### config.mk
export PLATFORM = ihp-sg13g2
export DESIGN_NAME = pipe_ctrl
export DESIGN_NICKNAME = d
export VERILOG_FILES = /design/src/rtl/pipe_ctrl.sv
export SDC_FILE = /design/constraint.sdc
export NUM_CORES = 1
export LEC_CHECK = 0
export ABC_AREA = 1
export BUFFER_PORTS_ARGS = -buffer_cell sg13g2_buf_4
export CORE_AREA = 18 18 120 148
export CTS_CLUSTER_SIZE = 8
export DETAILED_ROUTE_END_ITERATION = 6
export DIE_AREA = 0 0 138 166
export SYNTH_ARGS = -nofsm -noshare
export SYNTH_HDL_FRONTEND = slang
export SYNTH_SLANG_ARGS = --single-unit
export TNS_END_PERCENT = 5
### constraint.sdc
create_clock -name clk_in -period 2.9 [get_ports clk_in]
set_clock_uncertainty 0.05 [all_clocks]
set_input_delay 0.435 -clock clk_in [delete_from_list [all_inputs] [get_ports clk_in]]
set_output_delay 0.435 -clock clk_in [all_outputs]
set_load 0.01 [all_outputs]
### src/rtl/pipe_ctrl.sv
// ---------------------------------------------------------------------------
// pipe_ctrl
//
// Stall/flush scheduler for the five-stage RV32 pipeline (IF, ID, EX, MEM,
// WB). It merges the load-use stall request, the EX-stage redirect, the data
// memory ready handshake and the halt/resume control into per-stage register
// enables, bubble flushes and the PC source select. It also runs a watchdog
// on outstanding data-memory accesses and a saturating count of stalled
// cycles.
//
// Parameters
//   WIDTH    width of the stall-cycle counter
//   TIMEOUT  MEM_WAIT cycles tolerated before the block faults (>= 2)
//
// Ports
//   clk_in             clock, rising edge
//   rst_in             asynchronous active-high reset
//   ifid_stall_req_in  load-use stall request from the hazard detector
//   ex_redirect_in     taken branch/jump resolved in EX
//   exmem_mem_req_in   instruction in MEM performs a load/store
//   dmem_ready_in      data memory completes the access this cycle
//   halt_in            ecall/ebreak present in WB
//   resume_in          debug resume pulse
//   pc_en_out          PC register enable
//   pc_sel_out         1 = redirect target, 0 = PC+4
//   ifid_en_out        IF/ID enable
//   ifid_flush_out     IF/ID loads a bubble
//   idex_en_out        ID/EX enable
//   idex_flush_out     ID/EX loads a bubble
//   exmem_en_out       EX/MEM enable
//   memwb_en_out       MEM/WB enable
//   halted_out         block is in HALT
//   fault_out          block is in FAULT (sticky until reset)
//   state_out          registered state: RUN=0, MEM_WAIT=1, HALT=2, FAULT=3
//   stall_cnt_out      saturating count of stalled cycles
// ---------------------------------------------------------------------------
module pipe_ctrl #(
   parameter int WIDTH   = 32,
   parameter int TIMEOUT = 16
) (
   input  logic             clk_in,
   input  logic             rst_in,
   input  logic             ifid_stall_req_in,
   input  logic             ex_redirect_in,
   input  logic             exmem_mem_req_in,
   input  logic             dmem_ready_in,
   input  logic             halt_in,
   input  logic             resume_in,
   output logic             pc_en_out,
   output logic             pc_sel_out,
   output logic             ifid_en_out,
   output logic             ifid_flush_out,
   output logic             idex_en_out,
   output logic             idex_flush_out,
   output logic             exmem_en_out,
   output logic             memwb_en_out,
   output logic             halted_out,
   output logic             fault_out,
   output logic [1:0]       state_out,
   output logic [WIDTH-1:0] stall_cnt_out
);

   typedef enum logic [1:0] {
      RUN      = 2'd0,
      MEM_WAIT = 2'd1,
      HALT     = 2'd2,
      FAULT    = 2'd3
   } state_t;

   // Pipeline control patterns the output decoder can select between.
   typedef enum logic [1:0] {
      PAT_FREEZE   = 2'd0,
      PAT_NORMAL   = 2'd1,
      PAT_REDIRECT = 2'd2,
      PAT_LOADUSE  = 2'd3
   } pattern_t;

   localparam int                WAIT_W    = (TIMEOUT > 2) ? $clog2(TIMEOUT) : 1;
   localparam logic [WAIT_W-1:0] WAIT_LAST = WAIT_W'(TIMEOUT - 1);
   localparam logic [WIDTH-1:0]  STALL_MAX = '1;

   state_t            state_q;
   state_t            state_d;
   logic [WAIT_W-1:0] waitCnt_q;
   logic [WAIT_W-1:0] waitCnt_d;
   logic [WIDTH-1:0]  stallCnt_q;
   logic [WIDTH-1:0]  stallCnt_d;

   logic              memMiss;
   pattern_t          issuePat;
   pattern_t          pattern;
   logic              pcEn;

   assign memMiss = exmem_mem_req_in & ~dmem_ready_in;

   // Pattern chosen once the memory stage is known to be able to advance.
   // Halt outranks the redirect, which outranks the load-use stall; a
   // load-use request seen together with a redirect comes from a wrong-path
   // instruction and is simply dropped. MEM_WAIT reuses this on the cycle
   // the memory answers, so hazards held by the frozen pipe act right away.
   always_comb begin
      issuePat = PAT_NORMAL;
      if (halt_in) begin
         issuePat = PAT_FREEZE;
      end else if (ex_redirect_in) begin
         issuePat = PAT_REDIRECT;
      end else if (ifid_stall_req_in) begin
         issuePat = PAT_LOADUSE;
      end
   end

   // State register: FSM state, watchdog count and stall count. Reset
   // returns everything to RUN from any state, including FAULT.
   always_ff @(posedge clk_in or posedge rst_in) begin
      if (rst_in) begin
         state_q    <= RUN;
         waitCnt_q  <= '0;
         stallCnt_q <= '0;
      end else begin
         state_q    <= state_d;
         waitCnt_q  <= waitCnt_d;
         stallCnt_q <= stallCnt_d;
      end
   end

   // Next-state logic. The watchdog is cleared when a miss first appears in
   // RUN and advances once per unanswered MEM_WAIT cycle; a ready in the
   // last allowed cycle still completes normally instead of faulting.
   always_comb begin
      state_d   = state_q;
      waitCnt_d = waitCnt_q;
      unique case (state_q)
         RUN: begin
            if (memMiss) begin
               state_d   = MEM_WAIT;
               waitCnt_d = '0;
            end else if (halt_in) begin
               state_d = HALT;
            end
         end
         MEM_WAIT: begin
            if (dmem_ready_in) begin
               state_d = halt_in ? HALT : RUN;
            end else if (waitCnt_q == WAIT_LAST) begin
               state_d = FAULT;
            end else begin
               waitCnt_d = waitCnt_q + WAIT_W'(1);
            end
         end
         HALT: begin
            if (resume_in) begin
               state_d = RUN;
            end
         end
         FAULT: begin
            state_d = FAULT;
         end
         default: begin
            state_d = RUN;
         end
      endcase
   end

   // Output pattern selection (Mealy): depends on the registered state and
   // the current inputs so stalls and flushes act in the same cycle. A
   // resume lets the halting instruction retire on that very cycle.
   always_comb begin
      pattern = PAT_FREEZE;
      unique case (state_q)
         RUN: begin
            pattern = memMiss ? PAT_FREEZE : issuePat;
         end
         MEM_WAIT: begin
            pattern = dmem_ready_in ? issuePat : PAT_FREEZE;
         end
         HALT: begin
            pattern = resume_in ? PAT_NORMAL : PAT_FREEZE;
         end
         default: begin
            pattern = PAT_FREEZE;
         end
      endcase
   end

   // Pattern decode. While reset is held every control output is forced
   // low so the pipeline registers stay put until the scheduler is live.
   always_comb begin
      pcEn           = 1'b0;
      pc_sel_out     = 1'b0;
      ifid_en_out    = 1'b0;
      ifid_flush_out = 1'b0;
      idex_en_out    = 1'b0;
      idex_flush_out = 1'b0;
      exmem_en_out   = 1'b0;
      memwb_en_out   = 1'b0;
      if (!rst_in) begin
         unique case (pattern)
            PAT_NORMAL: begin
               pcEn         = 1'b1;
               ifid_en_out  = 1'b1;
               idex_en_out  = 1'b1;
               exmem_en_out = 1'b1;
               memwb_en_out = 1'b1;
            end
            PAT_REDIRECT: begin
               pcEn           = 1'b1;
               pc_sel_out     = 1'b1;
               ifid_en_out    = 1'b1;
               ifid_flush_out = 1'b1;
               idex_en_out    = 1'b1;
               idex_flush_out = 1'b1;
               exmem_en_out   = 1'b1;
               memwb_en_out   = 1'b1;
            end
            PAT_LOADUSE: begin
               // Hold PC and IF/ID, inject a bubble into ID/EX, let the
               // older instructions drain.
               idex_en_out    = 1'b1;
               idex_flush_out = 1'b1;
               exmem_en_out   = 1'b1;
               memwb_en_out   = 1'b1;
            end
            default: begin
            end
         endcase
      end
   end

   // Stall counter: counts cycles where the PC is held while the pipeline
   // is live (RUN or MEM_WAIT); halted or faulted cycles are not stalls.
   // It saturates rather than wrapping.
   always_comb begin
      stallCnt_d = stallCnt_q;
      if (((state_q == RUN) || (state_q == MEM_WAIT)) && !pcEn
          && (stallCnt_q != STALL_MAX)) begin
         stallCnt_d = stallCnt_q + WIDTH'(1);
      end
   end

   assign pc_en_out     = pcEn;
   assign halted_out    = (state_q == HALT) & ~rst_in;
   assign fault_out     = (state_q == FAULT) & ~rst_in;
   assign state_out     = state_q;
   assign stall_cnt_out = stallCnt_q;

endmodule
Yosys cells after proc, flatten, opt, wreduce, memory -nomap -nowiden --
Cells that the tools add are included.
Storage, ports and cells: output and inout bits 44, bits in registers 38, logic and storage cells 61
Cells by class: reduce and logical (&&, ||, !) cells 11, add/sub/neg operators 2, bitwise operators 5, multiplexer cells 26, equal/unequal tests 14
Operators by type and width (count):
- $add 32x1->32 const B | 1
- $ne 32x32->1 const B | 1
- $mux 2 | 11
- $mux 4 | 3
- $mux 1 | 9
- $eq 2x2->1 const B | 4
- $ne 2x2->1 const B | 4
- $pmux 2 s4 | 1
- $pmux 4 s2 | 1
- $ne 3x3->1 const B | 2
- $pmux 2 s3 | 1
- $add 4x1->4 const B | 1
- $eq 2x1->1 const B | 2
- $eq 4x4->1 const B | 1
- $reduce_and 4->1 | 1
- $reduce_or 2->1 | 2
- $and 1x1->1 | 3
- $reduce_and 3->1 | 1
- $reduce_or 3->1 | 1
- $logic_and 1x1->1 | 2
- $logic_not 2->1 | 1
- $not 1->1 | 2
- $reduce_bool 2->1 | 1
- $logic_not 1->1 | 1
- $logic_or 1x1->1 | 1

Longest topological paths before layout --
Gate-level depths: netlist of run 1.
depth in word-level cells 12, depth in mapped cells 16, mapped depth without buffers 16

Worst setup path before layout of run 1 --
Ideal clock, no wire load.
path kind register to register, start reg stallCnt_q[0] (netlist: stall_cnt_out[0]), end reg stallCnt_q[0] (netlist: stall_cnt_out[0]), stages on the path, launching flop included 15, data arrival time 2.306 ns, slack 0.417 ns, period minus slack after synthesis 2.483 ns, required time 2.724 ns, cells stage by stage dfrbpq_1 -> nand2_2 -> nor3_2 -> nand4_1 -> nor3_2 -> nand4_1 -> nor3_2 -> nand4_1 -> nor3_2 -> nand4_1 -> nor2_2 -> nand3_1 -> nand2_2 -> buf_2 -> xnor2_1
Between the ends: word-level cells in the longest chain between the ends 2, elaborated cells between the ends (all ways) 3, those cells by class add/sub (1); eq/ne (1); reduce/logical (1)
Ends and longest elaborated chain:
- start: declaration | line 86 | logic [WIDTH-1:0] stallCnt_q;
- start signal: assignment | line 122 | stallCnt_q <= stallCnt_d;
- parallel branches: the longest is 2 deep, another holds $add 32x1->32
Parallel ways; which one is timed is not known. A chain may end at the register's enable or synchronous reset.

Worst setup path after layout of run 1 --
start reg stallCnt_q[1] (netlist: stall_cnt_out[1]), end reg stallCnt_q[22] (netlist: stall_cnt_out[22])
Same word-level chain as after synthesis.

==> results.sh, run 1 <==
export IMPL_slowest_stage="dfrbpq_1"
export IMPL_die_w_um=138
export IMPL_io_pins=52
export IMPL_antenna_left=0
export IMPL_period_share=0.903
export IMPL_antenna_cells=0
export IMPL_antenna_found_initial=0
export IMPL_crit_path_end_kind="flip-flop"
export IMPL_wl_metal2_mm=3.89
export IMPL_metal4_usage=0
export IMPL_clock_root_buffer="buf_4"
export IMPL_clk_pin_slew_ns=0.04
export IMPL_rsz0062_at_grt="false"
export IMPL_slew_viol_final=0
export IMPL_h_tree_depth=3
export IMPL_switching_share=0.268
export IMPL_track_usage=0.0447
export IMPL_fillCellCount=873
export IMPL_viasPerCell=5.41
export IMPL_drv_fanout=0
export IMPL_drive_gt1_frac=0.210
export IMPL_seq_area_frac_synth=0.491
export IMPL_clk_path_buf_depth=2
export IMPL_synth_ff_type="dfrbpq_1"
export IMPL_r2r_end="stall_cnt_out[22]$_DFFE_PP0P_"
export IMPL_synth_avg_cell_area_um2=14.6
export IMPL_first_global_vias=1792
export IMPL_startpoint="stall_cnt_out[1]$_DFFE_PP0P_"
export IMPL_cts_made_buffers=9
export IMPL_rows=34
export IMPL_ff_latch_area_um2=1860
export IMPL_yosysTopAreaCell="dfrbpq_1"
export IMPL_hold_viol=0
export IMPL_die_area_um2=22900
export IMPL_max_freq_ghz=0.382
export IMPL_layout_nets=341
export IMPL_metal4_length_um=78
export IMPL_cp_data_arrival_time_ns=2.66
export IMPL_cap_violations=0
export IMPL_clk_latency_ns=0.23
export IMPL_vias=1800
export IMPL_grt_pass1_wl_mm=11.4
export IMPL_wl_mm=7.10
export IMPL_areaGrowthSynthToFinish_pct=24.7
export IMPL_post_route_min_period_ns=2.62
export IMPL_taps=0
export IMPL_drtIter0Drc=75
export IMPL_ys_types=22
export IMPL_power_switching_mw=0.396
export IMPL_synth_area_um2=3790
export IMPL_placed_area_um2=4560
export IMPL_clkPwrFrac=0.161
export IMPL_crit_required_ns=2.95
export IMPL_internal_power_mw=1.08
export IMPL_status="finished clean"
export IMPL_coreArea_um2=13100
export IMPL_ff2ff_setup_slack_ns=0.28
export IMPL_synth_cells=259
export IMPL_place_congestion=0.533
export IMPL_cp_max_fo=7
export IMPL_port_buffers=51
export IMPL_worstReg2RegStart="stall_cnt_out[1]$_DFFE_PP0P_"
export IMPL_wl_per_cell_um=21.3
export IMPL_die_h_um=166
export IMPL_busiest_layer="Metal2"
export IMPL_hold_path_class="reg -> reg"
export IMPL_grt_max_degree=9
export IMPL_path_cells="nand2_2 -> nor3_2 -> nand4_1 -> buf_2 -> nor3_2 -> nand4_1 -> nor3_2 -> nand4_1 -> nor3_2 -> nand4_1 -> nor2_2 -> nand3_1 -> nand2_2 -> buf_1 -> buf_1 -> nand2_1 -> o21ai_1"
export IMPL_vdd_ir_drop_max_mv=2.63
export IMPL_synth_area_leaders="dfrbpq_1 49%, nand2_1 10%, o21ai_1 8.4%, xnor2_1 6.1%, inv_1 5.0%"
export IMPL_grt_overflow=0
export IMPL_tns_ns=0
export IMPL_combPwrFrac=0.271
export IMPL_synth_most_common_cell="nand2_1"
export IMPL_ys_warn_count=1
export IMPL_p_seq_frac=0.568
export IMPL_cts_tree="built"
export IMPL_cp_endpoint="stall_cnt_out[22]$_DFFE_PP0P_"
export IMPL_gr_usage_metal2=0.114
export IMPL_start_util=0.290
export IMPL_synth_nets=267
export IMPL_multi_input_area_um2=1630
export IMPL_drtPass1Iterations=4
export IMPL_ff2ff_path_depth=17
export IMPL_hpwl_mm=5.69
export IMPL_drc=0
export IMPL_synth_top_area_share=0.491
export IMPL_ys_ff_latch=38
export IMPL_power_density_nw_per_um2=313
export IMPL_clock_sinks=38
export IMPL_maxSlewHeadroom=0.871
export IMPL_setup_viol=0
export IMPL_stdcell_area_um2=4720
export IMPL_wl_metal3_mm=3.12
export IMPL_p_leak_nw=539
export IMPL_synth_top_cells_by_count="53 x nand2_1, 38 x dfrbpq_1, 35 x inv_1, 35 x o21ai_1"
export IMPL_grt_use_metal3=0.0703
export IMPL_cpPeakStageDelay_ns=0.23
export IMPL_criticalPathCategory="reg -> reg"
export IMPL_start_kind="flip-flop"
export IMPL_tightest_slew_ns=0.323
-- repair_timing --
action	CTS	global route
hold buffers	0	0
hold endpoints to repair	0	0
gates resized for setup	0	1
setup buffers	0	3
setup endpoints to repair	0	26
-- worst min path at each step --
stage | cells after the start | end | slack (ns) | startpoint
after floorplan | 2 | waitCnt_q[3]$_DFFE_PP0P_ | 0.23 | waitCnt_q[3]$_DFFE_PP0P_
after global placement | 2 | stall_cnt_out[31]$_DFFE_PP0P_ | 0.24 | stall_cnt_out[31]$_DFFE_PP0P_
after detailed placement | 2 | waitCnt_q[2]$_DFFE_PP0P_ | 0.25 | waitCnt_q[2]$_DFFE_PP0P_
after CTS | 2 | waitCnt_q[2]$_DFFE_PP0P_ | 0.26 | waitCnt_q[2]$_DFFE_PP0P_
after global routing | 2 | stall_cnt_out[13]$_DFFE_PP0P_ | 0.28 | stall_cnt_out[13]$_DFFE_PP0P_
final | 2 | waitCnt_q[2]$_DFFE_PP0P_ | 0.26 | waitCnt_q[2]$_DFFE_PP0P_
-- flip-flops by register name, indices dropped and copies added (netlist names) --
| register | count |
|---|---|
| state_out | 2 |
| stall_cnt_out | 32 |
| waitCnt_q | 4 |
-- worst max-delay path: cells and delay by family, from the launching register on --
family | cells | cell delay [ns]
buffers and inverters | 3 | 0.41
DFF | 1 | 0.23
AOI/OAI and AO/OA | 1 | 0.05
and+or+nand+nor | 13 | 1.76
-- metal layers --
metal,vias to the layer above,share of wire
Metal1,1012,-
Metal3,17,0.44
Metal2,769,0.55
Metal5,-,0.0011
Metal4,2,0.011
-- stage by stage --
step           worst slack, ns   util  hold slack [ns]  total power [mW]  cells
2_1_floorplan            0.417      -            0.227              1.11    259
3_3_place_gp             0.353  0.349            0.245              1.24    319
3_5_place_dp             0.221  0.349            0.249              1.25    319
4_1_cts                  0.212  0.359            0.262              1.49    330
5_1_grt                0.00223  0.361            0.284              1.56    333
6_report                 0.280  0.361            0.259              1.48    333
-- power by group through the flow --
stage / Clock [mW] / Sequential (mW) / Combinational [mW]
after CTS: 0.247 / 0.840 / 0.404
after detailed placement: 0 / 0.848 / 0.404
after floorplan: 0 / 0.853 / 0.259
final: 0.237 / 0.840 / 0.400
after global routing: 0.267 / 0.846 / 0.452
after global placement: 0 / 0.847 / 0.397
-- cells by family after synthesis --
group | after synthesis | share of synthesized area
compound gates | 50 | 0.121
xor+xnor | 19 | 0.0728
buf+inv | 45 | 0.0799
flops | 38 | 0.491
simple gates | 107 | 0.235
-- cell usage in the layout (no fill, tap or decap) --
cell type	instances
nand2b_1	6
nor2_1	16
a21oi_1	14
nor2b_1	1
nand2_2	2
nand3_1	10
inv_1	37
or2_1	1
xnor2_1	16
a221oi_1	1
buf_2	3
nor2_2	1
nand2_1	53
buf_4	60
nor3_2	4
buf_1	19
o21ai_1	35
xor2_1	3
nand4_1	4
nand3b_1	1
nor3_1	8
dfrbpq_1	38
-- final cells by class --
type / count / area share
Multi-Input combinational cell: 176 / 0.344
Sequential cell: 38 / 0.394
Timing Repair Buffer: 73 / 0.192
Inverter: 35 / 0.0403
Clock inverter: 2 / 0.00230
Clock buffer: 9 / 0.0276
No activity file was read; power rests on OpenSTA's default activity.
==> inputs of run 2 (changes only) <==
- ABC_AREA: 1 -> unset
- CORE_AREA: 18 18 120 148 -> 18 18 116 144
- DIE_AREA: 0 0 138 166 -> 0 0 134 162
==> results.sh, run 2 <==
export IMPL_die_area_um2=21700
export IMPL_synth_area_leaders="dfrbpq_1 53%, xnor2_1 8.2%, nand3_1 4.1%, nand4_1 4.0%, nand2_1 3.5%"
export IMPL_tns_ns=0
export IMPL_taps=0
export IMPL_grt_pass1_wl_mm=10.2
export IMPL_clk_latency_ns=0.23
export IMPL_wl_per_cell_um=25.2
export IMPL_rsz0062_at_grt="false"
export IMPL_placed_area_um2=4270
export IMPL_cts_tree="built"
export IMPL_track_usage=0.0436
export IMPL_clk_path_buf_depth=2
export IMPL_clock_sinks=38
export IMPL_crit_path_end_kind="output pin"
export IMPL_synth_nets=205
export IMPL_synth_most_common_cell="dfrbpq_1"
export IMPL_start_kind="input port"
export IMPL_holdBufCountCts=0
export IMPL_antenna_cells=0
export IMPL_grt_max_degree=9
export IMPL_antenna_left=0
export IMPL_drtPass1Iterations=4
export IMPL_place_inst=250
export IMPL_layout_cells_non_filler=261
export IMPL_dp_slack_ns=1.15
export IMPL_cts_made_buffers=9
export IMPL_ys_warn_count=1
export IMPL_internal_power_mw=1.06
export IMPL_drv_fanout=0
export IMPL_final_common_cell="buf_4"
export IMPL_yosysTopAreaCell="dfrbpq_1"
export IMPL_ys_types=27
export IMPL_setup_ws_ns=1.15
export IMPL_synth_top_area_share=0.528
export IMPL_cts_resized=0
export IMPL_synth_cells=197
export IMPL_hold_path_class="reg -> reg"
export IMPL_die_w_um=134
export IMPL_cap_violations=0
export IMPL_layout_common_cells="60 x buf_4, 38 x dfrbpq_1, 20 x xnor2_1"
export IMPL_port_buffers=51
export IMPL_combPwrFrac=0.194
export IMPL_drive_gt1_frac=0.245
export IMPL_stdcell_area_um2=4410
export IMPL_seq_area_frac_synth=0.528
export IMPL_io_pins=52
export IMPL_status="finished clean"
export IMPL_drtIter0Drc=79
export IMPL_crit_required_ns=2.41
export IMPL_cp_data_arrival_time_ns=1.26
export IMPL_switching_share=0.217
export IMPL_clk_pin_slew_ns=0.04
export IMPL_clkPwrFrac=0.173
export IMPL_layout_nets=269
export IMPL_die_h_um=162
export IMPL_cp_max_fo=5
export IMPL_holdWs_ns=0.246
export IMPL_max_freq_ghz=0.572
export IMPL_h_tree_depth=3
export IMPL_power_density_nw_per_um2=306
export IMPL_maxSlewHeadroom=0.839
export IMPL_coreArea_um2=12200
export IMPL_place_congestion=0.489
export IMPL_clock_root_buffer="buf_4"
export IMPL_post_route_min_period_ns=1.75
export IMPL_wl_mm=6.59
export IMPL_slew_viol_final=0
export IMPL_drc=0
export IMPL_vias=1493
export IMPL_criticalPathCategory="in -> out"
export IMPL_tightest_slew_ns=0.403
export IMPL_ys_ff_latch=38
export IMPL_areaGrowthSynthToFinish_pct=25.2
export IMPL_synth_avg_cell_area_um2=17.9
export IMPL_wl_metal3_mm=2.81
export IMPL_viasPerCell=5.72
export IMPL_first_global_vias=1563
export IMPL_p_leak_nw=510
export IMPL_synth_ff_type="dfrbpq_1"
export IMPL_power_switching_mw=0.293
export IMPL_vdd_ir_drop_max_mv=3.27
export IMPL_largest_reg_flops=32
export IMPL_metal4_length_um=12
export IMPL_period_share=0.603
export IMPL_wl_metal2_mm=3.76
export IMPL_setup_viol=0
export IMPL_rows=33
export IMPL_antenna_found_initial=0
export IMPL_p_seq_frac=0.633
export IMPL_grt_overflow=0
export IMPL_hold_viol=0
export IMPL_topRoutingLayerUsed="Metal4"
export IMPL_synth_top_cells_by_count="38 x dfrbpq_1, 20 x xnor2_1, 17 x nand2_1"
export IMPL_synth_area_um2=3530
export IMPL_hpwl_mm=5.24
export IMPL_postCtsSetupRepairBufs=0
export IMPL_start_util=0.290
==> run 2: changes by cell type after synthesis, moves of 6 or more <==
cell     previous run  this run
and2_1              0         6
nand4_1             4        13
inv_1              35        11
a21oi_1            14         6
nor2_1             16         9
o21ai_1            35         3
nand3_1            10        16
nand2_1            53        17
==> run 2: path summary, 6_finish.rpt <==
check	endpoint	start	cells after the start	slack [ns]
worst max-delay path	pc_en_out	exmem_mem_req_in	7	1.15
worst max register to register	stall_cnt_out[23]$_DFFE_PP0P_	stall_cnt_out[1]$_DFFE_PP0P_	6	1.22
worst min-delay path	stall_cnt_out[3]$_DFFE_PP0P_	stall_cnt_out[3]$_DFFE_PP0P_	1	0.25
worst min register to register	stall_cnt_out[3]$_DFFE_PP0P_	stall_cnt_out[3]$_DFFE_PP0P_	1	0.25
max in group asynchronous	stall_cnt_out[27]$_DFFE_PP0P_	rst_in	4	1.78
min in group asynchronous	state_out[1]$_DFFE_PP0P_	rst_in	2	0.52
==> run 2: critical path, cell delays in order <==
cell	delay, ns
buf_4	0.06
or2_1	0.14
a21o_1	0.14
nand2b_1	0.14
o21ai_1	0.12
and2_1	0.12
buf_4	0.10
==> run 2: metal layers <==
layer   vias to the layer above  track usage
Metal1                      842            -
Metal2                      647        0.117
Metal3                        4       0.0633
Metal4                        0            0
Metal5                        -            0
==> run 2: cell families (layout without fill, tap and decap cells) <==
family | count (synthesis) | count (layout) | share of synthesized area
AND/OR/NAND/NOR | 97 | 97 | 0.271
flip-flops | 38 | 38 | 0.528
XOR/XNOR | 28 | 28 | 0.115
buffers and inverters | 18 | 82 | 0.0335
AO/OA/AOI/OAI | 13 | 13 | 0.0370
multiplexers | 3 | 3 | 0.0154
==> run 2: area by class of cell <==
cell class              instances  area [um^2]
fillers                       779         7740
clock inverters                 2         10.9
flip-flops and latches         38         1860
multi-input cells             141         1550
clock buffers                   9          131
repair buffers                 60          806
inverters                      11         59.9
==> run 2: metrics by stage <==
stage	total power, mW	util
6_report	1.35	0.363
5_1_grt	1.42	0.363
4_1_cts	1.36	0.363
3_5_place_dp	1.13	0.352
3_3_place_gp	1.13	0.352
2_1_floorplan	0.982	-
==> run 2: power by group through the flow <==
stage	combinational, mW	clock, mW	sequential [mW]
detailed placement	0.268	0	0.863
finish	0.262	0.234	0.854
CTS	0.267	0.242	0.855
global route	0.290	0.267	0.861
floorplan	0.115	0	0.868
global placement	0.264	0	0.861
==> inputs of run 3 (changes only) <==
- clock period: 2.9 -> 1.45 ns (I/O delays scaled with it)
==> results.sh, run 3 (same netlist as run 2, synthesis figures left out) <==
export IMPL_h_tree_depth=3
export IMPL_clock_sinks=38
export IMPL_p_leak_nw=486
export IMPL_crit_path_end_kind="flip-flop"
export IMPL_antenna_found_initial=0
export IMPL_final_common_cell="buf_4"
export IMPL_status="finished clean"
export IMPL_holdWs_ns=0.0942
export IMPL_place_congestion=0.490
export IMPL_rsz0062_at_grt="true"
export IMPL_start_kind="flip-flop"
export IMPL_clk_pin_slew_ns=0.04
export IMPL_tns_ns=0
export IMPL_antenna_cells=0
export IMPL_fillCellCount=787
export IMPL_largest_reg_flops=32
export IMPL_vdd_ir_drop_max_mv=5.47
export IMPL_antenna_left=0
export IMPL_die_h_um=162
export IMPL_wl_per_cell_um=23.9
export IMPL_hold_path_class="in -> reg"
export IMPL_clk_path_buf_depth=2
export IMPL_grt_max_degree=9
export IMPL_wl_mm=7.11
export IMPL_post_route_min_period_ns=1.41
export IMPL_criticalPathCategory="reg -> reg"
export IMPL_stdcell_area_um2=4750
export IMPL_setup_viol=0
export IMPL_cp_max_fo=5
export IMPL_period_share=0.972
export IMPL_coreArea_um2=12200
export IMPL_clk_latency_ns=0.22
export IMPL_drive_gt1_frac=0.258
export IMPL_max_freq_ghz=0.709
export IMPL_hpwl_mm=5.69
export IMPL_taps=0
export IMPL_holdBufCountCts=0
export IMPL_vias=1654
export IMPL_first_global_vias=1708
export IMPL_hold_viol=0
export IMPL_port_buffers=51
export IMPL_power_density_nw_per_um2=579
export IMPL_die_w_um=134
export IMPL_start_util=0.290
export IMPL_total_power_mw=2.75
export IMPL_rows=33
export IMPL_io_pins=52
export IMPL_grt_pass1_wl_mm=11.1
export IMPL_crit_required_ns=1.52
export IMPL_placed_area_um2=4500
export IMPL_drtIter0Drc=116
export IMPL_layout_common_cells="61 x buf_4, 39 x buf_1, 37 x dfrbpq_1"
export IMPL_slew_viol_final=0
export IMPL_utilization=0.391
export IMPL_maxSlewHeadroom=0.855
export IMPL_die_area_um2=21700
export IMPL_cap_violations=0
export IMPL_cp_data_arrival_time_ns=1.48
export IMPL_areaGrowthSynthToFinish_pct=34.7
export IMPL_cts_made_buffers=9
export IMPL_drv_fanout=0
export IMPL_viasPerCell=5.55
export IMPL_drtPass1Iterations=4
export IMPL_clock_root_buffer="buf_4"
export IMPL_track_usage=0.0464
export IMPL_layout_nets=306
export IMPL_tightest_slew_ns=0.364
export IMPL_grt_overflow=0
export IMPL_cts_tree="built"
export IMPL_drc=0
[run 3: changes by cell type in the layout (fill, tap and decap cells not counted), sizes merged]
cell	previous run	this run
buf	69	106
[run 3: path summary, 6_finish.rpt]
kind	from	end	slack [ns]	cells after the start
worst min register to register	stall_cnt_out[3]$_DFFE_PP0P_	stall_cnt_out[3]$_DFFE_PP0P_	0.24	1
worst max-delay path	stall_cnt_out[7]$_DFFE_PP0P_	stall_cnt_out[22]$_DFFE_PP0P_	0.04	8
worst max register to register	stall_cnt_out[7]$_DFFE_PP0P_	stall_cnt_out[22]$_DFFE_PP0P_	0.04	8
max in group asynchronous	rst_in	stall_cnt_out[19]$_DFFE_PP0P_	0.69	4
worst min-delay path	dmem_ready_in	state_out[0]$_DFFE_PP0P_	0.09	2
min in group asynchronous	rst_in	waitCnt_q[3]$_DFFE_PP0P_	0.29	2
[run 3: through the flow]
step | instances | setup WS [ns]
2_1_floorplan | 197 | 0.0512
3_3_place_gp | 280 | 0.0269
3_5_place_dp | 280 | -0.0171
4_1_cts | 291 | -0.00776
5_1_grt | 298 | -0.0494
6_report | 298 | 0.0400
[run 3: where the power goes]
| part | total [mW] | internal (mW) | switching (mW) |
|---|---|---|---|
| clock network | 0.469 | 0.231 | 0.237 |
| registers | 1.67 | 1.61 | 0.0648 |
| logic | 0.610 | 0.308 | 0.302 |
[run 3: timing repair]
item,in CTS,in global routing
setup buffers,0,7
pin swaps,0,13
hold endpoints to repair,0,0
cloned,0,0
setup endpoints to repair,2,32
gates resized for setup,0,10
[run 3: critical path, stage by stage (launching register included)]
cell and delay, ns:
dfrbpq_1 0.18, and4_1 0.20, nand4_1 0.11, buf_2 0.13
or4_1 0.21, buf_8 0.11, nor4_2 0.17, buf_1 0.11
nor2b_1 0.04
[run 3: final cells by class]
cell class | instances | area (um^2) | share of cell area
sequential | 38 | 1860 | 0.392
multi-input combinational | 141 | 1580 | 0.332
timing repair buffer | 97 | 1110 | 0.233
clock buffer | 9 | 131 | 0.0275
inverter | 11 | 59.9 | 0.0126
clock inverter | 2 | 10.9 | 0.00229
[run 3: routing by layer]
metal | GRT usage | routed length [um] | part of all wire
Metal2 | 0.124 | 4060 | 0.57
Metal3 | 0.0681 | 2970 | 0.42
Metal4 | 0 | 75 | 0.011
Metal5 | 0 | 0 | 0
